`src/rtl/mc_ctrl.sv`:
```
// Multi-cycle MIPS-subset controller: sequences IF/ID/EXE/MEM/WB, drives datapath controls, counts retires.
// Latency 2-5 cycles per instruction by class; no backpressure, controls are combinational from state and IR.
module mc_ctrl #(
   parameter int CNT_W = 32
) (
   input  logic             clk,
   input  logic             reset,
   input  logic [5:0]       opcode,
   input  logic [5:0]       funct,
   input  logic             zero,
   output logic [2:0]       ALUOp,
   output logic             ALUSrcA,
   output logic [1:0]       ALUSrcB,
   output logic [1:0]       ExtOp,
   output logic             PCWrite,
   output logic [1:0]       PCSrc,
   output logic             IRWrite,
   output logic             MemWrite,
   output logic             RegWrite,
   output logic [1:0]       RegDst,
   output logic [1:0]       MemtoReg,
   output logic [2:0]       state,
   output logic             retire,
   output logic [CNT_W-1:0] instr_cnt
);

   localparam logic [2:0] S_IF  = 3'd0;
   localparam logic [2:0] S_ID  = 3'd1;
   localparam logic [2:0] S_EXE = 3'd2;
   localparam logic [2:0] S_MEM = 3'd3;
   localparam logic [2:0] S_WB  = 3'd4;

   logic [2:0]       r_state;
   logic [2:0]       w_next;
   logic [CNT_W-1:0] r_cnt;

   logic w_rtype, w_addu, w_subu, w_and, w_or, w_srl, w_sra, w_jr;
   logic w_ori, w_lui, w_lw, w_sw, w_beq, w_j, w_jal, w_alu_r, w_multi;
   logic [2:0] w_aluop;
   logic       w_srca;
   logic [1:0] w_srcb;
   logic [1:0] w_ext;

   assign w_rtype = (opcode == 6'b000000);
   assign w_addu  = w_rtype && (funct == 6'b100001);
   assign w_subu  = w_rtype && (funct == 6'b100011);
   assign w_and   = w_rtype && (funct == 6'b100100);
   assign w_or    = w_rtype && (funct == 6'b100101);
   assign w_srl   = w_rtype && (funct == 6'b000010);
   assign w_sra   = w_rtype && (funct == 6'b000011);
   assign w_jr    = w_rtype && (funct == 6'b001000);
   assign w_ori   = (opcode == 6'b001101);
   assign w_lui   = (opcode == 6'b001111);
   assign w_lw    = (opcode == 6'b100011);
   assign w_sw    = (opcode == 6'b101011);
   assign w_beq   = (opcode == 6'b000100);
   assign w_j     = (opcode == 6'b000010);
   assign w_jal   = (opcode == 6'b000011);
   assign w_alu_r = w_addu | w_subu | w_and | w_or | w_srl | w_sra;
   // Everything not in this set and not a jump finishes in ID as a no-op.
   assign w_multi = w_alu_r | w_ori | w_lui | w_lw | w_sw | w_beq;

   // ALU setup shared by EXE and MEM so address/data stay stable through the memory access.
   always_comb begin
      w_aluop = 3'b000;
      w_srca  = 1'b0;
      w_srcb  = 2'b00;
      w_ext   = 2'b00;
      if (w_subu) begin
         w_aluop = 3'b001;
      end else if (w_and) begin
         w_aluop = 3'b010;
      end else if (w_or) begin
         w_aluop = 3'b011;
      end else if (w_srl || w_sra) begin
         w_aluop = w_sra ? 3'b101 : 3'b100;
         w_srca  = 1'b1;
         w_srcb  = 2'b10;
      end else if (w_ori) begin
         w_aluop = 3'b011;
         w_srcb  = 2'b01;
      end else if (w_lui) begin
         w_srcb  = 2'b01;
         w_ext   = 2'b10;
      end else if (w_lw || w_sw) begin
         w_srcb  = 2'b01;
         w_ext   = 2'b01;
      end else if (w_beq) begin
         w_aluop = 3'b001;
         w_ext   = 2'b01;
      end
   end

   always_comb begin
      ALUOp    = 3'b000;
      ALUSrcA  = 1'b0;
      ALUSrcB  = 2'b00;
      ExtOp    = 2'b00;
      PCWrite  = 1'b0;
      PCSrc    = 2'b00;
      IRWrite  = 1'b0;
      MemWrite = 1'b0;
      RegWrite = 1'b0;
      RegDst   = 2'b00;
      MemtoReg = 2'b00;
      retire   = 1'b0;
      w_next   = S_IF;
      if (!reset) begin
         case (r_state)
            S_IF: begin
               IRWrite = 1'b1;
               PCWrite = 1'b1;
               w_next  = S_ID;
            end
            S_ID: begin
               if (w_j || w_jal) begin
                  PCWrite = 1'b1;
                  PCSrc   = 2'b10;
                  retire  = 1'b1;
                  if (w_jal) begin
                     RegWrite = 1'b1;
                     RegDst   = 2'b10;
                     MemtoReg = 2'b10;
                  end
               end else if (w_jr) begin
                  PCWrite = 1'b1;
                  PCSrc   = 2'b11;
                  retire  = 1'b1;
               end else if (w_multi) begin
                  w_next  = S_EXE;
               end else begin
                  retire  = 1'b1;
               end
            end
            S_EXE: begin
               ALUOp   = w_aluop;
               ALUSrcA = w_srca;
               ALUSrcB = w_srcb;
               ExtOp   = w_ext;
               if (w_beq) begin
                  PCWrite = zero;
                  PCSrc   = 2'b01;
                  retire  = 1'b1;
               end else if (w_lw || w_sw) begin
                  w_next  = S_MEM;
               end else begin
                  w_next  = S_WB;
               end
            end
            S_MEM: begin
               ALUOp   = w_aluop;
               ALUSrcA = w_srca;
               ALUSrcB = w_srcb;
               ExtOp   = w_ext;
               if (w_sw) begin
                  MemWrite = 1'b1;
                  retire   = 1'b1;
               end else begin
                  w_next   = S_WB;
               end
            end
            S_WB: begin
               RegWrite = 1'b1;
               retire   = 1'b1;
               RegDst   = w_rtype ? 2'b01 : 2'b00;
               MemtoReg = w_lw ? 2'b01 : 2'b00;
            end
            default: w_next = S_IF;
         endcase
      end
   end

   always_ff @(posedge clk) begin
      if (reset) begin
         r_state <= S_IF;
         r_cnt   <= '0;
      end else begin
         r_state <= w_next;
         if (retire) r_cnt <= r_cnt + CNT_W'(1);
      end
   end

   assign state     = r_state;
   assign instr_cnt = r_cnt;

endmodule

```
`config.mk`:
```
export PLATFORM = asap7
export DESIGN_NAME = mc_ctrl
export DESIGN_NICKNAME = d
export VERILOG_FILES = /design/src/rtl/mc_ctrl.sv
export SDC_FILE = /design/constraint.sdc
export NUM_CORES = 1
export LEC_CHECK = 0
export ABC_AREA = 0
export BUFFER_PORTS_ARGS = -buffer_cell BUFx2_ASAP7_75t_R
export CORE_MARGIN = 1
export CORE_UTILIZATION = 35
export CORNER = TC
export CTS_BUF_LIST = BUFx16f_ASAP7_75t_R
export DETAILED_ROUTE_END_ITERATION = 8
export PLACE_DENSITY_LB_ADDON = 0.25
export RECOVER_POWER = 25
export SYNTH_ARGS = -nofsm -noshare
export SYNTH_HDL_FRONTEND = slang
export SYNTH_SLANG_ARGS = --single-unit
```
`constraint.sdc`:
```
# times in ps, capacitances in fF
create_clock -name clk -period 518 [get_ports clk]
set_clock_uncertainty 10 [all_clocks]
set_input_delay 51.8 -clock clk [delete_from_list [all_inputs] [get_ports clk]]
set_output_delay 51.8 -clock clk [all_outputs]
set_load 0.5 [all_outputs]
```
`asap7_excerpts/config.mk`:
```
# From asap7/config.mk (excerpt)
# A value set with ?= is a default, which the design's own settings replace.
export DONT_USE_CELLS          = *x1p*_ASAP7* *xp*_ASAP7*
export DONT_USE_CELLS          += SDF* ICG*
export IO_PLACER_H             ?= M4
export IO_PLACER_V             ?= M5
export MIN_ROUTING_LAYER       ?= M2
export MIN_CLK_ROUTING_LAYER   ?= M4
export MAX_ROUTING_LAYER       ?= M7
```
`asap7_excerpts/tech.lef`:
```
# From asap7/lef/asap7_tech_1x_201209.lef (excerpt)
LAYER M2
  TYPE ROUTING ;
  DIRECTION HORIZONTAL ;
  WIDTH 0.018 ;
  PITCH 0.045 0.036 ;
END M2
LAYER M3
  TYPE ROUTING ;
  DIRECTION VERTICAL ;
  PITCH 0.036 ;
  WIDTH 0.018 ;
END M3
LAYER M4
  TYPE ROUTING ;
  DIRECTION HORIZONTAL ;
  PITCH 0.048 ;
  WIDTH 0.024 ;
END M4
LAYER M5
  TYPE ROUTING ;
  DIRECTION VERTICAL ;
  PITCH 0.048 ;
  WIDTH 0.024 ;
END M5
LAYER M6
  TYPE ROUTING ;
  DIRECTION HORIZONTAL ;
  PITCH 0.064 ;
  WIDTH 0.032 ;
END M6
LAYER M7
  TYPE ROUTING ;
  DIRECTION VERTICAL ;
  PITCH 0.064 ;
  WIDTH 0.032 ;
  TYPE ROUTING ;
  DIRECTION VERTICAL ;
END M7
# From asap7/lef/asap7sc7p5t_28_R_1x_220121a.lef (excerpt)
SITE asap7sc7p5t
  CLASS CORE ;
  SIZE 0.054 BY 0.270 ;
END asap7sc7p5t
```
`asap7_excerpts/setRC.tcl`:
```
# From asap7/setRC.tcl (excerpt)
# Resistance in kohm and capacitance in fF, per um of wire. Final timing uses extracted values instead.
set_layer_rc -layer M2 -resistance 4.62311E-02 -capacitance 1.84542E-01
set_layer_rc -layer M3 -resistance 3.63251E-02 -capacitance 1.53955E-01
set_layer_rc -layer M4 -resistance 2.03083E-02 -capacitance 1.89434E-01
set_layer_rc -layer M5 -resistance 1.93005E-02 -capacitance 1.71593E-01
set_layer_rc -layer M6 -resistance 1.18619E-02 -capacitance 1.76146E-01
set_layer_rc -layer M7 -resistance 1.25311E-02 -capacitance 1.47030E-01
set_wire_rc -signal -resistance 3.23151E-02 -capacitance 1.73323E-01
set_wire_rc -clock -resistance 5.13971E-02 -capacitance 1.44549E-01
```
`asap7_excerpts/cells.lib`:
```
/* Excerpt of the cell library that the flow read, with its values unchanged. Cells: for some kinds
   of gate, the type with the most total area after synthesis of the first run. Some cells of the
   worst setup path after synthesis of the first run are included. Some of that path's arcs have
   their delay table, with only the index points near the path's slews and loads. Further tables are
   examples, with their first few index points only. All files have the units and conditions of the
   first. Other cells, attributes and tables are omitted. */
/* asap7/lib/NLDM/asap7sc7p5t_INVBUF_RVT_TT_nldm_220122.lib.gz */
library (asap7sc7p5t_INVBUF_RVT_TT_nldm_211120) {
  delay_model : table_lookup;
  capacitive_load_unit (1,ff);
  leakage_power_unit : "1pW";
  time_unit : "1ps";
  voltage_unit : "1V";
  input_threshold_pct_fall : 50;
  input_threshold_pct_rise : 50;
  nom_temperature : 25;
  nom_voltage : 0.7;
  output_threshold_pct_fall : 50;
  output_threshold_pct_rise : 50;
  slew_lower_threshold_pct_fall : 10;
  slew_lower_threshold_pct_rise : 10;
  slew_upper_threshold_pct_fall : 90;
  slew_upper_threshold_pct_rise : 90;
  operating_conditions (PVT_0P7V_25C) {
    process : 1;
    temperature : 25;
    voltage : 0.7;
  }
  cell (INVx1_ASAP7_75t_R) {
    area : 0.04374;
    leakage_power () {
      value : 51.1588;
    }
    pin (Y) {
      direction : output;
      function : "!A";
    }
    pin (A) {
      direction : input;
      capacitance : 0.619928;
    }
  }
}
/* asap7/lib/NLDM/asap7sc7p5t_SEQ_RVT_TT_nldm_220123.lib */
library (asap7sc7p5t_SEQ_RVT_TT_nldm_220123) {
  lu_table_template (delay_template_7x7) {
    variable_1 : input_net_transition;
    variable_2 : total_output_net_capacitance;
  }
  power_lut_template (passive_power_template_7x1) {
    variable_1 : input_transition_time;
  }
  cell (DFFHQNx1_ASAP7_75t_R) {
    area : 0.2916;
    leakage_power () {
      value : 229.737;
    }
    pin (QN) {
      direction : output;
      function : "IQN";
      timing () {
        related_pin : "CLK";
        timing_sense : non_unate;
        timing_type : rising_edge;
        cell_fall (delay_template_7x7) {
          index_1 ("5, 10, 20");
          index_2 ("2.88, 5.76");
          values ( \
            "58.9449, 71.3712", \
            "60.6831, 73.1098", \
            "63.9543, 76.3841" \
          );
        }
      }
    }
    pin (CLK) {
      direction : input;
      capacitance : 0.474736;
      internal_power () {
        when : "(!D * !QN)";
        fall_power (passive_power_template_7x1) {
          index_1 ("5, 10");
          values ( \
            "0.573837, 0.570405" \
          );
        }
      }
    }
    pin (D) {
      direction : input;
      capacitance : 0.558822;
    }
    ff (IQN,IQNN) {
      clocked_on : "CLK";
      next_state : "!D";
    }
  }
}
/* asap7/lib/NLDM/asap7sc7p5t_SIMPLE_RVT_TT_nldm_211120.lib.gz */
library (asap7sc7p5t_SIMPLE_RVT_TT_nldm_211120) {
  lu_table_template (delay_template_7x7_x1) {
    variable_1 : input_net_transition;
    variable_2 : total_output_net_capacitance;
  }
  cell (AND3x1_ASAP7_75t_R) {
    area : 0.08748;
    leakage_power () {
      value : 100.76;
    }
    pin (Y) {
      direction : output;
      function : "(A * B * C)";
    }
    pin (A) {
      direction : input;
      capacitance : 0.589755;
    }
    pin (B) {
      direction : input;
      capacitance : 0.553015;
    }
    pin (C) {
      direction : input;
      capacitance : 0.55229;
    }
  }
  cell (NAND2x1_ASAP7_75t_R) {
    area : 0.08748;
    pin (Y) {
      direction : output;
      function : "(!A) + (!B)";
      timing () {
        related_pin : "B";
        timing_sense : negative_unate;
        timing_type : combinational;
        cell_rise (delay_template_7x7_x1) {
          index_1 ("5, 10, 20");
          index_2 ("0.72, 1.44, 2.88");
          values ( \
            "8.419, 11.4826, 17.3441", \
            "10.162, 13.1686, 19.0423", \
            "13.3084, 16.7799, 22.6515" \
          );
        }
      }
    }
    pin (A) {
      direction : input;
      capacitance : 0.990183;
    }
    pin (B) {
      direction : input;
      capacitance : 0.990331;
    }
  }
  cell (OR3x1_ASAP7_75t_R) {
    area : 0.08748;
    leakage_power () {
      value : 98.7865;
    }
    pin (Y) {
      direction : output;
      function : "(A) + (B) + (C)";
    }
    pin (A) {
      direction : input;
      capacitance : 0.591509;
    }
    pin (B) {
      direction : input;
      capacitance : 0.553062;
    }
    pin (C) {
      direction : input;
      capacitance : 0.553348;
    }
  }
  cell (OR4x1_ASAP7_75t_R) {
    area : 0.10206;
    pin (Y) {
      direction : output;
      function : "(A) + (B) + (C) + (D)";
      timing () {
        related_pin : "D";
        timing_sense : positive_unate;
        timing_type : combinational;
        cell_fall (delay_template_7x7_x1) {
          index_1 ("10, 20, 40");
          index_2 ("0.72, 1.44, 2.88");
          values ( \
            "37.6846, 41.7428, 48.3407", \
            "39.549, 43.6281, 50.2253", \
            "42.9612, 47.0284, 53.5922" \
          );
        }
      }
    }
    pin (A) {
      direction : input;
      capacitance : 0.596175;
    }
    pin (B) {
      direction : input;
      capacitance : 0.551855;
    }
    pin (C) {
      direction : input;
      capacitance : 0.547777;
    }
    pin (D) {
      direction : input;
      capacitance : 0.567232;
    }
  }
  cell (OR5x1_ASAP7_75t_R) {
    area : 0.11664;
    pin (Y) {
      direction : output;
      function : "(A) + (B) + (C) + (D) + (E)";
      timing () {
        related_pin : "D";
        timing_sense : positive_unate;
        timing_type : combinational;
        cell_fall (delay_template_7x7_x1) {
          index_1 ("10, 20, 40, 80");
          index_2 ("1.44, 2.88");
          values ( \
            "50.3696, 57.6235", \
            "52.3726, 59.6515", \
            "55.9351, 63.1926", \
            "61.5112, 68.937" \
          );
        }
      }
      timing () {
        related_pin : "E";
        timing_sense : positive_unate;
        timing_type : combinational;
        cell_fall (delay_template_7x7_x1) {
          index_1 ("20, 40, 80");
          index_2 ("0.72, 1.44, 2.88, 5.76");
          values ( \
            "48.4148, 52.9409, 60.2208, 72.0801", \
            "51.6454, 56.1852, 63.4548, 75.3126", \
            "56.4926, 61.1164, 68.4875, 80.4544" \
          );
        }
      }
    }
    pin (A) {
      direction : input;
      capacitance : 0.516661;
    }
    pin (B) {
      direction : input;
      capacitance : 0.469667;
    }
    pin (C) {
      direction : input;
      capacitance : 0.468006;
    }
    pin (D) {
      direction : input;
      capacitance : 0.468636;
    }
    pin (E) {
      direction : input;
      capacitance : 0.505944;
    }
  }
}
```
# Yosys cells after proc, flatten, opt, wreduce, memory -nomap -nowiden
# Cells that the tools add are included.
dict set report word_totals {
  regBits 35
  in_bits 15
  output_inout_bits 54
  word_cells 119
}
dict set report classes {
  addsub 1
  n_eq_ne 18
  n_mux 75
  bitwise 10
  reduce_logical 13
}
# cell count
set op_table {}
lappend op_table {{$mux 2} 25}
lappend op_table {{$eq 6x6->1 const B} 6}
lappend op_table {{$mux 1} 34}
lappend op_table {{$add 32x1->32 const B} 1}
lappend op_table {{$mux 3} 9}
lappend op_table {{$eq 6x2->1 const B} 4}
lappend op_table {{$eq 6x4->1 const B} 3}
lappend op_table {{$pmux 2 s2} 3}
lappend op_table {{$pmux 3 s4} 1}
lappend op_table {{$or 1x1->1} 10}
lappend op_table {{$logic_and 1x1->1} 7}
lappend op_table {{$eq 3x2->1 const B} 2}
lappend op_table {{$eq 6x3->1 const B} 1}
lappend op_table {{$logic_not 6->1} 1}
lappend op_table {{$pmux 1 s4} 1}
lappend op_table {{$eq 3x1->1 const B} 1}
lappend op_table {{$eq 3x3->1 const B} 1}
lappend op_table {{$logic_not 3->1} 1}
lappend op_table {{$logic_or 1x1->1} 3}
lappend op_table {{$pmux 1 s3} 1}
lappend op_table {{$pmux 1 s2} 1}
lappend op_table {{$reduce_or 2->1} 1}

# Longest topological paths before layout
# Gate-level depths: netlist of the first run.
dict set report logic_depth {
  ltp_word 17
  mapped_depth 10
  depth_no_buf 7
}

# Worst setup path before layout of the first run
# No wires, ideal clock.
dict set report synth_timing {
  path_type {register to register}
  start {register r_cnt[2] (netlist: instr_cnt[2])}
  end {register r_cnt[31] (netlist: instr_cnt[31])}
  setup_ps 20.6
  t_arrival_ps 377.1
  required_ps 487.4
  path_slack_ps 110.3
  stages_incl_launch_ff 8
  n_path_buf 0
  period_less_slack_ps 407.7
  path_cell_list {DFFHQNx1 -> OR4x1 -> OR5x1 -> OR3x1 -> OR3x1 -> OR5x1 -> OR4x1 -> NAND2x1}
}
dict set report synth_via {
  elab_chain_len 1
}
# element line_no
set synth_lines {}
lappend synth_lines {{from (decl)} 35} ;# logic [CNT_W-1:0] r_cnt;
lappend synth_lines {{from (signal assigned)} 179} ;# if (retire) r_cnt <= r_cnt + CNT_W'(1);
lappend synth_lines {{$add 32x1->32} 179}
# No other way between the ends.
# A chain may end at the register's enable or synchronous reset.

# Final worst setup path of the first run
dict set report layout_timing {
  start {register r_state[0] (netlist: state[0])}
  end {output port retire}
}
dict set report layout_via {
  elab_chain_len 3
  elab_cells_between_ends 6
  classes_between {eq/ne: 4; mux: 2}
}
# element line_no
set layout_lines {}
lappend layout_lines {{from (decl)} 33} ;# logic [2:0] r_state;
lappend layout_lines {{from (signal assigned)} 178} ;# r_state <= w_next;
lappend layout_lines {{$eq 3x3->1 (tied with other cells)} 109} ;# case (r_state)
lappend layout_lines {{$pmux 1 s4 (*)} 109}
lappend layout_lines {{$mux 1 (*)} 108} ;# if (!reset) begin
lappend layout_lines {{to (decl)} 23} ;# output logic retire,
# Every way passes the cells marked *; elsewhere a longest branch is shown, timed or not.

# Cells and area after synthesis of the first run, for the excerpt's cell types
# cell_type count area_um2
set synth_cells_by_type {}
lappend synth_cells_by_type {DFFHQNx1 35 10.206}
lappend synth_cells_by_type {OR3x1 29 2.537}
lappend synth_cells_by_type {AND3x1 27 2.362}
lappend synth_cells_by_type {INVx1 46 2.012}
lappend synth_cells_by_type {OR4x1 18 1.837}
lappend synth_cells_by_type {OR5x1 10 1.166}
lappend synth_cells_by_type {NAND2x1 9 0.787}
lappend synth_cells_by_type {{other types (15)} 115 11.883}
lappend synth_cells_by_type {{all cells} 289 32.790}

# Cell delays on the worst setup path before layout of the first run
# No wires, ideal clock.
dict set report synth_launch {
  path_type {register to register}
  launch_clock_arrival_ps 0.0
}
# cell_type arc edge_in_out input_slew_ps load_fF cell_delay_ps out_arrival_ps
set synth_arcs {}
lappend synth_arcs {DFFHQNx1 {CLK -> QN} {rise -> fall} 0.0 3.73 60.9 60.9}
lappend synth_arcs {OR4x1 {C -> Y} {fall -> fall} 40.3 4.28 59.0 119.8}
lappend synth_arcs {OR5x1 {D -> Y} {fall -> fall} 37.8 2.73 62.0 181.9}
lappend synth_arcs {OR3x1 {B -> Y} {fall -> fall} 30.6 3.18 44.0 225.8}
lappend synth_arcs {OR3x1 {B -> Y} {fall -> fall} 28.4 2.57 41.1 267.0}
lappend synth_arcs {OR5x1 {E -> Y} {fall -> fall} 24.7 2.04 56.7 323.7}
lappend synth_arcs {OR4x1 {D -> Y} {fall -> fall} 25.8 0.99 42.1 365.7}
lappend synth_arcs {NAND2x1 {B -> Y} {fall -> rise} 16.2 0.56 11.4 377.1}
dict set report synth_capture {
  t_arrival_ps 377.1
  required_ps 487.4
  path_slack_ps 110.3
}

==> results of run 1 <==
-- through the flow --
step	setup slack [ps]	cells	total power [mW]	cell area (sq um)	hold WS, ps
final	66.8	423	0.203	40.7	35.8
after global routing	47.1	423	0.208	40.7	38.0
after CTS	65.3	423	0.205	40.7	36.5
after detailed placement	90.2	415	0.103	38.9	59.3
after global placement	96.4	415	0.103	38.9	59.6
after floorplan	110	289	0.0975	32.8	56.6
-- path summary, 6_finish.rpt --
| check | startpoint | to |
|---|---|---|
| max reg2reg | instr_cnt[2] | instr_cnt[31] |
| min | reset | instr_cnt[21] |
| min reg2reg | instr_cnt[13] | instr_cnt[13] |
| max | state[0] | retire |
-- registers in the layout (all words and copies together), names as in the netlist --
register	count
instr_cnt	32
state	3
-- placed cells by master, fill, tap and decap left out, types with 14 or more instances in the layout --
master	netlist	layout
OAI21x1	14	14
NOR2x1	15	15
BUFx2	13	68
INVx1	46	47
OR4x1	18	18
AND3x1	27	27
DFFHQNx1	35	35
AND2x2	16	16
OR3x1	29	29
-- layout make-up --
type	instances	area, sq um
Fill cell	510	50.1
Multi-Input combinational cell	195	19.6
Clock buffer	5	1.60
Clock inverter	3	0.190
Timing Repair Buffer	69	5.04
Sequential cell	35	10.2
Inverter	46	2.01
Tap cell	70	2.04
-- layer usage --
layer	part of all wire, %	up-vias	GRT usage [%]
M1	-	1128	-
M7	0	-	0
M3	45	125	12.0
M4	8.4	45	2.51
M2	41	1411	14.5
M6	0	0	0
M5	5.1	0	2.27
-- worst reg2reg max path: cells and delay by family, from the launching register on --
family	cells	stage delay, ps
flops	1	66
simple gates	7	336
-- cell families (layout without fill, tap and decap cells) --
kind of cell | count (synthesis) | count (layout)
AOI/OAI and AO/OA | 41 | 41
and+or+nand+nor | 144 | 144
xor gates and xnor gates | 10 | 10
buffers and inverters | 59 | 123
DFF | 35 | 35
-- power breakdown --
part | switching, mW | internal [mW] | leakage, nW
combinational | 0.0103 | 0.00733 | 29.8
sequential | 0.00106 | 0.0821 | 7.67
clock | 0.0342 | 0.0684 | 2.74
==> impl_metrics.prom, run 1 <==
# TYPE chip_impl_metric gauge
chip_impl_info{name="status",value="finished, final reports clean"} 1
chip_impl_metric{name="drt_iter0_markers",unit=""} 66
chip_impl_metric{name="synthAdderAreaFrac",unit="%"} 0
chip_impl_metric{name="final_period_minus_worst_setup_slack",unit="ps"} 451
chip_impl_metric{name="detailroute.via_count",unit=""} 2709
chip_impl_metric{name="leakage",unit="nW"} 40.2
chip_impl_metric{name="clock-sinks",unit=""} 35
chip_impl_metric{name="timing.final.setup_violations",unit=""} 0
chip_impl_metric{name="relative_area_change_from_synthesis_to_final_layout",unit="%"} 24.2
chip_impl_info{name="main_combinational_cell_family_by_area_after_synthesis",value="simple AND/OR/NAND/NOR gates"} 1
chip_impl_metric{name="synth_compound_gate_area_share",unit="%"} 14.3
chip_impl_info{name="critical_path.cell_chain",value="INVx1, AND4x1, NAND2x1, AND3x1, NOR2x1, AND2x2, BUFx2"} 1
chip_impl_metric{name="finalSetupTns",unit="ps"} 0
chip_impl_metric{name="worst_path_required_time",unit="ps"} 456
chip_impl_info{name="worstSetupPathType",value="flop to primary output"} 1
chip_impl_metric{name="diode_count",unit=""} 0
chip_impl_metric{name="critical_path_peak_fanout",unit=""} 15
chip_impl_info{name="cp-start-kind",value="flop"} 1
chip_impl_metric{name="placeableCoreArea",unit="sq um"} 90.8
chip_impl_metric{name="depth_of_the_critical_timing_path_with_buffers_and_inverters_included",unit=""} 7
chip_impl_metric{name="cts-resized-gates",unit=""} 0
chip_impl_metric{name="dr_wl_m4",unit="microns"} 59
chip_impl_metric{name="cts_max_path_buffers",unit=""} 2
chip_impl_metric{name="viasPerCell",unit=""} 6.40
chip_impl_metric{name="rows",unit=""} 35
chip_impl_metric{name="r2r.worst_path.cells",unit=""} 7
chip_impl_metric{name="worst_pin_slew",unit="ps"} 111
chip_impl_metric{name="drv.max_cap_violation_count",unit=""} 0
chip_impl_info{name="yosys-top-cells-count",value="INVx1, DFFHQNx1, OR3x1"} 1
chip_impl_metric{name="die-width",unit="microns"} 11.7
chip_impl_metric{name="vdd_ir_drop_max",unit="V"} 0.00207
chip_impl_metric{name="netlist_instances",unit=""} 289
chip_impl_metric{name="synth-seq-cells",unit=""} 35
chip_impl_metric{name="maxSlewHeadroom",unit="%"} 65.4
chip_impl_metric{name="drcViolationCount",unit=""} 0
chip_impl_metric{name="gpl.final_weighted_congestion",unit=""} 0.521
chip_impl_info{name="worstHoldPathType",value="input pin to flop"} 1
chip_impl_metric{name="netlist-cell-type-count",unit=""} 22
chip_impl_info{name="yosys.cell_count.top_type",value="INVx1"} 1
chip_impl_metric{name="numCtsBuffers",unit=""} 5
chip_impl_info{name="cts_root_buf",value="BUFx16f"} 1
chip_impl_metric{name="drt_pre_antenna_iters",unit=""} 3
chip_impl_info{name="cpMaxStageDelayCell",value="DFFHQNx1"} 1
chip_impl_metric{name="nets_finish",unit=""} 367
chip_impl_metric{name="grt_use_total",unit="%"} 6.39
chip_impl_metric{name="floorplan_die_height",unit="microns"} 11.7
chip_impl_metric{name="cts_hold_repair.buffers",unit=""} 0
chip_impl_metric{name="wire_length_of_the_first_global_routing_pass",unit="mm"} 1.17
chip_impl_metric{name="layout.core_utilization",unit="%"} 44.8
chip_impl_metric{name="initial_standard_cell_utilization_of_the_core",unit="%"} 36.1
chip_impl_metric{name="m3_wirelength",unit="microns"} 320
chip_impl_info{name="yosys-top-cells-area",value="DFFHQNx1, OR3x1, AND3x1"} 1
chip_impl_metric{name="synth_xor_area_share",unit="%"} 4.89
chip_impl_metric{name="synth_simple_gate_area_share",unit="%"} 40.7
chip_impl_metric{name="synthArstFlopShare",unit="%"} 0
chip_impl_info{name="grt_setup_unrepaired",value="false"} 1
chip_impl_metric{name="antenna_violating_nets_post_route",unit=""} 0
chip_impl_metric{name="grt-ovfl-total",unit=""} 0
chip_impl_metric{name="postSynthNetCount",unit=""} 304
chip_impl_metric{name="final_report_max_slew_violation_count",unit=""} 0
chip_impl_metric{name="syn_avg_cell_area",unit="sq um"} 0.113
chip_impl_metric{name="finalWirelength",unit="microns"} 705
chip_impl_metric{name="netlist.area_leader.share",unit="%"} 31.1
chip_impl_metric{name="yosysSeqAreaShare",unit="%"} 31.1
chip_impl_metric{name="first_global_vias",unit=""} 2645
chip_impl_info{name="timing.critical_path.max_delay_family",value="simple AND/OR/NAND/NOR gates"} 1
chip_impl_metric{name="finalHoldViolCount",unit=""} 0
chip_impl_metric{name="detail_route.wl_per_cell",unit="microns"} 1.67
chip_impl_metric{name="synth_warnings",unit=""} 1
chip_impl_metric{name="post_route_cells_drive_above_1_share",unit="%"} 36.3
chip_impl_metric{name="powerDensity",unit="nW/um^2"} 4990
chip_impl_metric{name="reg2reg_slack",unit="ps"} 93
chip_impl_metric{name="timing.final.crit_share",unit="%"} 87.1
chip_impl_metric{name="die-area",unit="sq um"} 136
chip_impl_metric{name="dp_hpwl",unit="microns"} 545
chip_impl_metric{name="syn_area",unit="sq um"} 32.8
chip_impl_metric{name="crit_path_dat",unit="ps"} 389
chip_impl_metric{name="number_of_buffers_inserted_to_repair_setup_after_cts",unit=""} 0
chip_impl_metric{name="slowest_delay",unit="ps"} 84
chip_impl_metric{name="clock.fmax",unit="MHz"} 2220
chip_impl_info{name="synth_top_flop_cell",value="DFFHQNx1"} 1
chip_impl_metric{name="path_buf_inv",unit=""} 2
chip_impl_metric{name="hold_depth",unit=""} 2
chip_impl_metric{name="cts_max_level",unit=""} 2
chip_impl_metric{name="grt_max_degree",unit=""} 33
chip_impl_info{name="clock_tree_from_tritoncts",value="done"} 1
chip_impl_info{name="setup.worst_path.end_class",value="primary output"} 1
chip_impl_metric{name="clock_transition_at_the_registers_of_the_reported_paths",unit="ps"} 10
chip_impl_metric{name="wl_m2",unit="microns"} 288
chip_impl_metric{name="insertion_delay",unit="ps"} 40
chip_impl_metric{name="io_buffer_count",unit=""} 68
chip_impl_metric{name="boundaryPins",unit=""} 69
chip_impl_info{name="synth_area_leader_cell",value="DFFHQNx1"} 1
Note: power is estimated with default switching activity, not from simulation.
==> inputs of run 2 (changes only) <==
--- a/config.mk
+++ b/config.mk
@@ -7,6 +7,7 @@
 export LEC_CHECK = 0
 export ABC_AREA = 0
 export BUFFER_PORTS_ARGS = -buffer_cell BUFx2_ASAP7_75t_R
+export CORE_ASPECT_RATIO = 1.2
 export CORE_MARGIN = 1
 export CORE_UTILIZATION = 35
 export CORNER = TC
==> run 2 against run 1 <==
  * Critical path depth stayed put
  * Sequential power about the same
  * Core utilization rose by 0.29 points
  * Sequential cell count stayed put
  * Maximum frequency is 1.1% lower
  * Register-to-register slack hardly changed
  * Cell count rose by 0.95%
  * Largest power group unchanged
==> impl_metrics.prom, run 2 (synthesis gave the netlist of run 1 again) <==
# TYPE chip_impl_metric gauge
chip_impl_info{name="status",value="finished, final reports clean"} 1
chip_impl_metric{name="dr_wl_m4",unit="microns"} 76
chip_impl_info{name="cpMaxStageDelayCell",value="DFFHQNx1"} 1
chip_impl_metric{name="wl_m2",unit="microns"} 271
chip_impl_info{name="most_common_cell_after_layout_fill_and_taps_aside",value="BUFx2"} 1
chip_impl_info{name="critical_path.cell_chain",value="INVx1, AND4x1, NAND2x1, AND3x1, NOR2x1, AND2x2, BUFx2"} 1
chip_impl_metric{name="multi_input_area",unit="sq um"} 19.6
chip_impl_metric{name="place_area",unit="sq um"} 39.1
chip_impl_metric{name="grt_max_degree",unit=""} 33
chip_impl_metric{name="r2r.worst_path.cells",unit=""} 7
chip_impl_metric{name="first_global_vias",unit=""} 2627
chip_impl_info{name="cts_root_buf",value="BUFx16f"} 1
chip_impl_metric{name="reg2reg_slack",unit="ps"} 94
chip_impl_metric{name="post_route_cells_drive_above_1_share",unit="%"} 35.9
chip_impl_info{name="timing.critical_path.max_delay_family",value="simple AND/OR/NAND/NOR gates"} 1
chip_impl_info{name="setup.worst_path.end_class",value="primary output"} 1
chip_impl_metric{name="pwr-share-comb",unit="%"} 8.9
chip_impl_metric{name="p_sw_share",unit="%"} 21.7
chip_impl_metric{name="antenna_violating_nets_post_route",unit=""} 0
chip_impl_metric{name="worst_pin_slew",unit="ps"} 110
chip_impl_metric{name="viasPerCell",unit=""} 6.43
chip_impl_metric{name="slowest_delay",unit="ps"} 86
chip_impl_info{name="clock_tree_from_tritoncts",value="done"} 1
chip_impl_info{name="worstSetupPathType",value="flop to primary output"} 1
chip_impl_metric{name="insertion_delay",unit="ps"} 40
chip_impl_metric{name="crit_path_dat",unit="ps"} 394
chip_impl_metric{name="vdd_ir_drop_max",unit="V"} 0.00200
chip_impl_metric{name="floorplan_die_height",unit="microns"} 12.6
chip_impl_metric{name="initial_standard_cell_utilization_of_the_core",unit="%"} 36.3
chip_impl_info{name="layout_common_cells",value="BUFx2, INVx1, DFFHQNx1"} 1
chip_impl_metric{name="clock.fmax",unit="MHz"} 2190
chip_impl_metric{name="io_buffer_count",unit=""} 68
chip_impl_metric{name="detail_route.wl_per_cell",unit="microns"} 1.69
chip_impl_metric{name="number_of_buffers_inserted_to_repair_setup_after_cts",unit=""} 0
chip_impl_metric{name="finalWirelength",unit="microns"} 723
chip_impl_info{name="grt_setup_unrepaired",value="false"} 1
chip_impl_metric{name="drt_pre_antenna_iters",unit=""} 3
chip_impl_metric{name="diode_count",unit=""} 0
chip_impl_metric{name="area.sequential",unit="sq um"} 10.2
chip_impl_metric{name="dp_hpwl",unit="microns"} 557
chip_impl_metric{name="die-width",unit="microns"} 10.8
chip_impl_metric{name="cts_max_path_buffers",unit=""} 2
chip_impl_metric{name="rows",unit=""} 38
chip_impl_metric{name="grt-ovfl-total",unit=""} 0
chip_impl_metric{name="maxSlewHeadroom",unit="%"} 65.5
chip_impl_metric{name="net-switching-power",unit="uW"} 43.3
chip_impl_metric{name="max_ffs_per_register",unit=""} 32
chip_impl_metric{name="sequentialPowerShare",unit="%"} 41.7
chip_impl_metric{name="boundaryPins",unit=""} 69
chip_impl_metric{name="grt_use_total",unit="%"} 6.35
chip_impl_metric{name="nets_finish",unit=""} 367
chip_impl_metric{name="cts_max_level",unit=""} 2
chip_impl_metric{name="wire_length_of_the_first_global_routing_pass",unit="mm"} 1.17
chip_impl_metric{name="finalHoldViolCount",unit=""} 0
chip_impl_metric{name="cts-resized-gates",unit=""} 0
chip_impl_metric{name="drt_iter0_markers",unit=""} 61
chip_impl_info{name="worstSetupStartpoint",value="state[0]"} 1
chip_impl_info{name="r2r_end",value="instr_cnt[31]"} 1
chip_impl_metric{name="critical_path_peak_fanout",unit=""} 15
chip_impl_metric{name="clock_power_share",unit="%"} 49.5
chip_impl_metric{name="clock_transition_at_the_registers_of_the_reported_paths",unit="ps"} 10
chip_impl_metric{name="placeableCoreArea",unit="sq um"} 90.3
chip_impl_info{name="hold_path_end",value="instr_cnt[27]"} 1
chip_impl_info{name="cp-start-kind",value="flop"} 1
chip_impl_metric{name="drcViolationCount",unit=""} 0
chip_impl_metric{name="cts_hold_repair.buffers",unit=""} 0
chip_impl_info{name="worstHoldPathType",value="input pin to flop"} 1
chip_impl_metric{name="finalSetupTns",unit="ps"} 0
chip_impl_info{name="timing.rr.start",value="instr_cnt[2]"} 1
chip_impl_metric{name="post-route-cell-area",unit="sq um"} 40.8
chip_impl_metric{name="clock-sinks",unit=""} 35
chip_impl_metric{name="path_buf_inv",unit=""} 2
chip_impl_metric{name="final_report_max_slew_violation_count",unit=""} 0
chip_impl_info{name="min-delay-start",value="reset"} 1
chip_impl_metric{name="die-area",unit="sq um"} 137
chip_impl_metric{name="detailroute.via_count",unit=""} 2746
chip_impl_metric{name="relative_area_change_from_synthesis_to_final_layout",unit="%"} 24.3
chip_impl_metric{name="layout.filler_cells",unit=""} 513
chip_impl_metric{name="final_period_minus_worst_setup_slack",unit="ps"} 456
chip_impl_metric{name="timing.final.setup_violations",unit=""} 0
chip_impl_metric{name="numCtsBuffers",unit=""} 5
chip_impl_metric{name="timing.final.crit_share",unit="%"} 88.0
chip_impl_metric{name="depth_of_the_critical_timing_path_with_buffers_and_inverters_included",unit=""} 7
chip_impl_metric{name="worst_path_required_time",unit="ps"} 456
chip_impl_metric{name="drv.max_cap_violation_count",unit=""} 0
chip_impl_metric{name="layout.core_utilization",unit="%"} 45.1
chip_impl_metric{name="leakage",unit="nW"} 40.1
chip_impl_metric{name="powerDensity",unit="nW/um^2"} 4900
chip_impl_metric{name="gpl.final_weighted_congestion",unit=""} 0.540
chip_impl_metric{name="p_int",unit="uW"} 156
chip_impl_metric{name="m3_wirelength",unit="microns"} 354
chip_impl_metric{name="hold_depth",unit=""} 2
-- run 2: cell count changes in the layout (fill, tap and decap cells not counted), sizes merged --
cell,delta
INV,-2
-- run 2: metrics by stage --
stage               setup WS [ps]  hold slack (ps)  total power [mW]  cells
global route                 50.0             37.1             0.205    427
global placement             95.3             59.5             0.103    421
finish                       62.0             35.0             0.200    427
floorplan                     110             56.6            0.0975    289
detailed placement           90.8             60.7             0.103    421
CTS                          63.7             35.8             0.201    427
-- run 2: power groups by stage --
stage	Sequential, mW	Combinational, mW	Clock, mW
after floorplan	0.0843	0.0131	0
after global placement	0.0849	0.0177	0
after detailed placement	0.0849	0.0177	0
after CTS	0.0832	0.0178	0.100
after global routing	0.0832	0.0186	0.103
final	0.0832	0.0177	0.0988
-- run 2: layout make-up --
type,count,area share [%]
multi-input cells,195,48.2
clock buffers,5,3.94
repair buffers,69,12.4
well taps,76,5.44
flip-flops and latches,35,25.0
inverters,46,4.94
clock inverters,1,0.107
-- run 2: worst max-delay path by stage --
stage,endpoint
final,retire
after global routing,retire
after CTS,retire
after detailed placement,instr_cnt[31]
after global placement,instr_cnt[31]
after floorplan,instr_cnt[31]
-- run 2: layer usage --
| metal | global-route usage [%] | part of all wire, % |
|---|---|---|
| M4 | 2.88 | 11 |
| M3 | 13.0 | 49 |
| M2 | 12.9 | 37 |
| M7 | 0 | 0 |
| M5 | 2.23 | 2.9 |
| M6 | 0 | 0 |
==> inputs of run 3 (changes only) <==
--- a/config.mk
+++ b/config.mk
@@ -7,7 +7,7 @@
 export LEC_CHECK = 0
 export ABC_AREA = 0
 export BUFFER_PORTS_ARGS = -buffer_cell BUFx2_ASAP7_75t_R
-export CORE_ASPECT_RATIO = 1.2
+export CORE_ASPECT_RATIO = 1.1
 export CORE_MARGIN = 1
 export CORE_UTILIZATION = 35
 export CORNER = TC
==> run 3 against run 2 <==
  * Via count is 2.5% lower
  * Largest power group unchanged
  * Non-clock buffer count is the same
  * Highest routed layer unchanged
  * Count of clock-buffer cells in the layout unchanged
  * Sequential cell count is the same
  * Critical path type unchanged
  * Combinational power hardly changed
  * Maximum frequency rose by 0.35%
  * Register-to-register slack hardly changed
  * Total power grew 2.1%
  * Worst setup slack improved by 1.6 ps
  * Sequential power hardly changed
  * Clock power up 4%
  * Hold slack got worse by 0.87 ps
==> impl_metrics.prom, run 3 (synthesis gave the netlist of run 1 again) <==
# TYPE chip_impl_metric gauge
chip_impl_info{name="status",value="finished, final reports clean"} 1
chip_impl_metric{name="final_period_minus_worst_setup_slack",unit="ps"} 454
chip_impl_metric{name="drcViolationCount",unit=""} 0
chip_impl_metric{name="insertion_delay",unit="ps"} 40
chip_impl_metric{name="place_ws",unit="ps"} 91.2
chip_impl_metric{name="pwr-share-comb",unit="%"} 8.7
chip_impl_metric{name="floorplan_die_height",unit="microns"} 12.2
chip_impl_metric{name="layout.filler_cells",unit=""} 517
chip_impl_metric{name="worst_hold_slack",unit="ps"} 34.2
chip_impl_metric{name="sequentialPowerShare",unit="%"} 40.8
chip_impl_metric{name="grt.m2_usage",unit="%"} 13.1
chip_impl_metric{name="relative_area_change_from_synthesis_to_final_layout",unit="%"} 24.5
chip_impl_metric{name="clock-sinks",unit=""} 35
chip_impl_metric{name="final_critical_path_setup_slack",unit="ps"} 63.5
chip_impl_info{name="grt_setup_unrepaired",value="false"} 1
chip_impl_metric{name="placeableCoreArea",unit="sq um"} 91.7
chip_impl_metric{name="clock.fmax",unit="MHz"} 2200
chip_impl_info{name="grt-busiest-layer",value="M2"} 1
chip_impl_metric{name="number_of_buffers_inserted_to_repair_setup_after_cts",unit=""} 0
chip_impl_metric{name="grt.m3_usage",unit="%"} 13.1
chip_impl_metric{name="nets_finish",unit=""} 367
chip_impl_metric{name="cts_max_level",unit=""} 2
chip_impl_info{name="worstHoldPathType",value="input pin to flop"} 1
chip_impl_metric{name="grt-ovfl-total",unit=""} 0
chip_impl_metric{name="area.sequential",unit="sq um"} 10.2
chip_impl_metric{name="p_int",unit="uW"} 158
chip_impl_metric{name="grt_use_m4",unit="%"} 2.93
chip_impl_metric{name="grt_use_total",unit="%"} 6.43
chip_impl_metric{name="worst_pin_slew",unit="ps"} 111
chip_impl_metric{name="cts_hold_repair.buffers",unit=""} 0
chip_impl_metric{name="clock_power_share",unit="%"} 50.6
chip_impl_metric{name="detailroute.via_count",unit=""} 2678
chip_impl_metric{name="p_sw_share",unit="%"} 22.7
chip_impl_info{name="layout_common_cells",value="BUFx2, INVx1, DFFHQNx1"} 1
chip_impl_info{name="cp-start-kind",value="flop"} 1
chip_impl_metric{name="net-switching-power",unit="uW"} 46.2
chip_impl_metric{name="critical_path_peak_fanout",unit=""} 15
chip_impl_metric{name="numCtsBuffers",unit=""} 5
chip_impl_metric{name="drt_pre_antenna_iters",unit=""} 3
chip_impl_metric{name="post_route_cells_drive_above_1_share",unit="%"} 36.5
chip_impl_metric{name="finalSetupTns",unit="ps"} 0
chip_impl_metric{name="leakage",unit="nW"} 40.2
chip_impl_metric{name="max_ffs_per_register",unit=""} 32
chip_impl_metric{name="dp_hpwl",unit="microns"} 557
chip_impl_metric{name="crit_path_dat",unit="ps"} 393
chip_impl_metric{name="finalWirelength",unit="microns"} 712
chip_impl_metric{name="cts-resized-gates",unit=""} 0
chip_impl_metric{name="first_global_vias",unit=""} 2698
chip_impl_info{name="clock_tree_from_tritoncts",value="done"} 1
chip_impl_metric{name="grt_max_degree",unit=""} 33
chip_impl_metric{name="initial_standard_cell_utilization_of_the_core",unit="%"} 35.8
chip_impl_metric{name="multi_input_area",unit="sq um"} 19.6
chip_impl_metric{name="antenna_violating_nets_post_route",unit=""} 0
chip_impl_info{name="worstSetupPathType",value="flop to primary output"} 1
chip_impl_metric{name="vdd_ir_drop_max",unit="V"} 0.00184
chip_impl_metric{name="finalHoldViolCount",unit=""} 0
chip_impl_metric{name="die-width",unit="microns"} 11.2
chip_impl_metric{name="layout.core_utilization",unit="%"} 44.5
chip_impl_info{name="most_common_cell_after_layout_fill_and_taps_aside",value="BUFx2"} 1
chip_impl_metric{name="viasPerCell",unit=""} 6.27
chip_impl_metric{name="clock_transition_at_the_registers_of_the_reported_paths",unit="ps"} 10
chip_impl_metric{name="final_report_max_slew_violation_count",unit=""} 0
chip_impl_metric{name="drv.max_cap_violation_count",unit=""} 0
chip_impl_metric{name="worst_path_required_time",unit="ps"} 456
chip_impl_metric{name="maxSlewHeadroom",unit="%"} 65.2
chip_impl_metric{name="die-area",unit="sq um"} 136
chip_impl_info{name="setup.worst_path.end_class",value="primary output"} 1
chip_impl_metric{name="drt_iter0_markers",unit=""} 23
chip_impl_metric{name="timing.final.crit_share",unit="%"} 87.7
chip_impl_metric{name="gpl.final_weighted_congestion",unit=""} 0.526
chip_impl_metric{name="cts_max_path_buffers",unit=""} 2
chip_impl_metric{name="wire_length_of_the_first_global_routing_pass",unit="mm"} 1.17
chip_impl_metric{name="detail_route.wl_per_cell",unit="microns"} 1.67
chip_impl_metric{name="powerDensity",unit="nW/um^2"} 4990
chip_impl_metric{name="reg2reg_slack",unit="ps"} 93
chip_impl_metric{name="post-layout-total-power",unit="uW"} 204
chip_impl_metric{name="boundaryPins",unit=""} 69
chip_impl_info{name="cts_root_buf",value="BUFx16f"} 1
chip_impl_metric{name="diode_count",unit=""} 0
chip_impl_metric{name="timing.final.setup_violations",unit=""} 0
chip_impl_metric{name="rows",unit=""} 37
chip_impl_metric{name="io_buffer_count",unit=""} 68
==> run 3: cell types whose count changed in the layout (fill, tap and decap cells not counted) <==
cell | before | now
INVx1 | 47 | 46
INVx2 | 0 | 2
INVx3 | 0 | 1
==> run 3: stage by stage <==
stage / instances / cell area (sq um)
after detailed placement: 419 / 39.0
after global placement: 419 / 39.0
after floorplan: 289 / 32.8
after CTS: 427 / 40.8
final: 427 / 40.8
after global routing: 427 / 40.8
==> run 3: worst paths after layout <==
kind | from | end | cells after the start
setup / recovery | state[0] | retire | 7
hold / removal | reset | instr_cnt[21] | 2
hold reg to reg | instr_cnt[13] | instr_cnt[13] | 2
setup reg to reg | instr_cnt[2] | instr_cnt[31] | 7
==> run 3: power groups by stage <==
stage          registers, mW  logic, mW  clock network [mW]
2_1_floorplan         0.0843     0.0131                   0
3_3_place_gp          0.0849     0.0177                   0
3_5_place_dp          0.0849     0.0178                   0
4_1_cts               0.0831     0.0178               0.104
5_1_grt               0.0831     0.0187               0.106
6_report              0.0831     0.0177               0.103
==> run 3: final cells by class <==
cell class	count	share of cell area [%]
Tap cell	74	5.28
Clock inverter	3	0.464
Clock buffer	5	3.93
Timing Repair Buffer	69	12.4
Inverter	46	4.93
Sequential cell	35	25.0
Multi-Input combinational cell	195	48.1
==> run 3: layer usage <==
metal	vias to the layer above	wire length (microns)
M4	32	73
M2	1378	272
M3	140	337
M7	-	0
M5	0	29
M1	1128	-
M6	0	0
==> run 3: worst max-delay path: stages, from the launching register on <==
cell and delay [ps]:
DFFHQNx1 85, INVx1 36, AND4x1 28, NAND2x1 14, AND3x1 72, NOR2x1 60, AND2x2 36, BUFx2 18
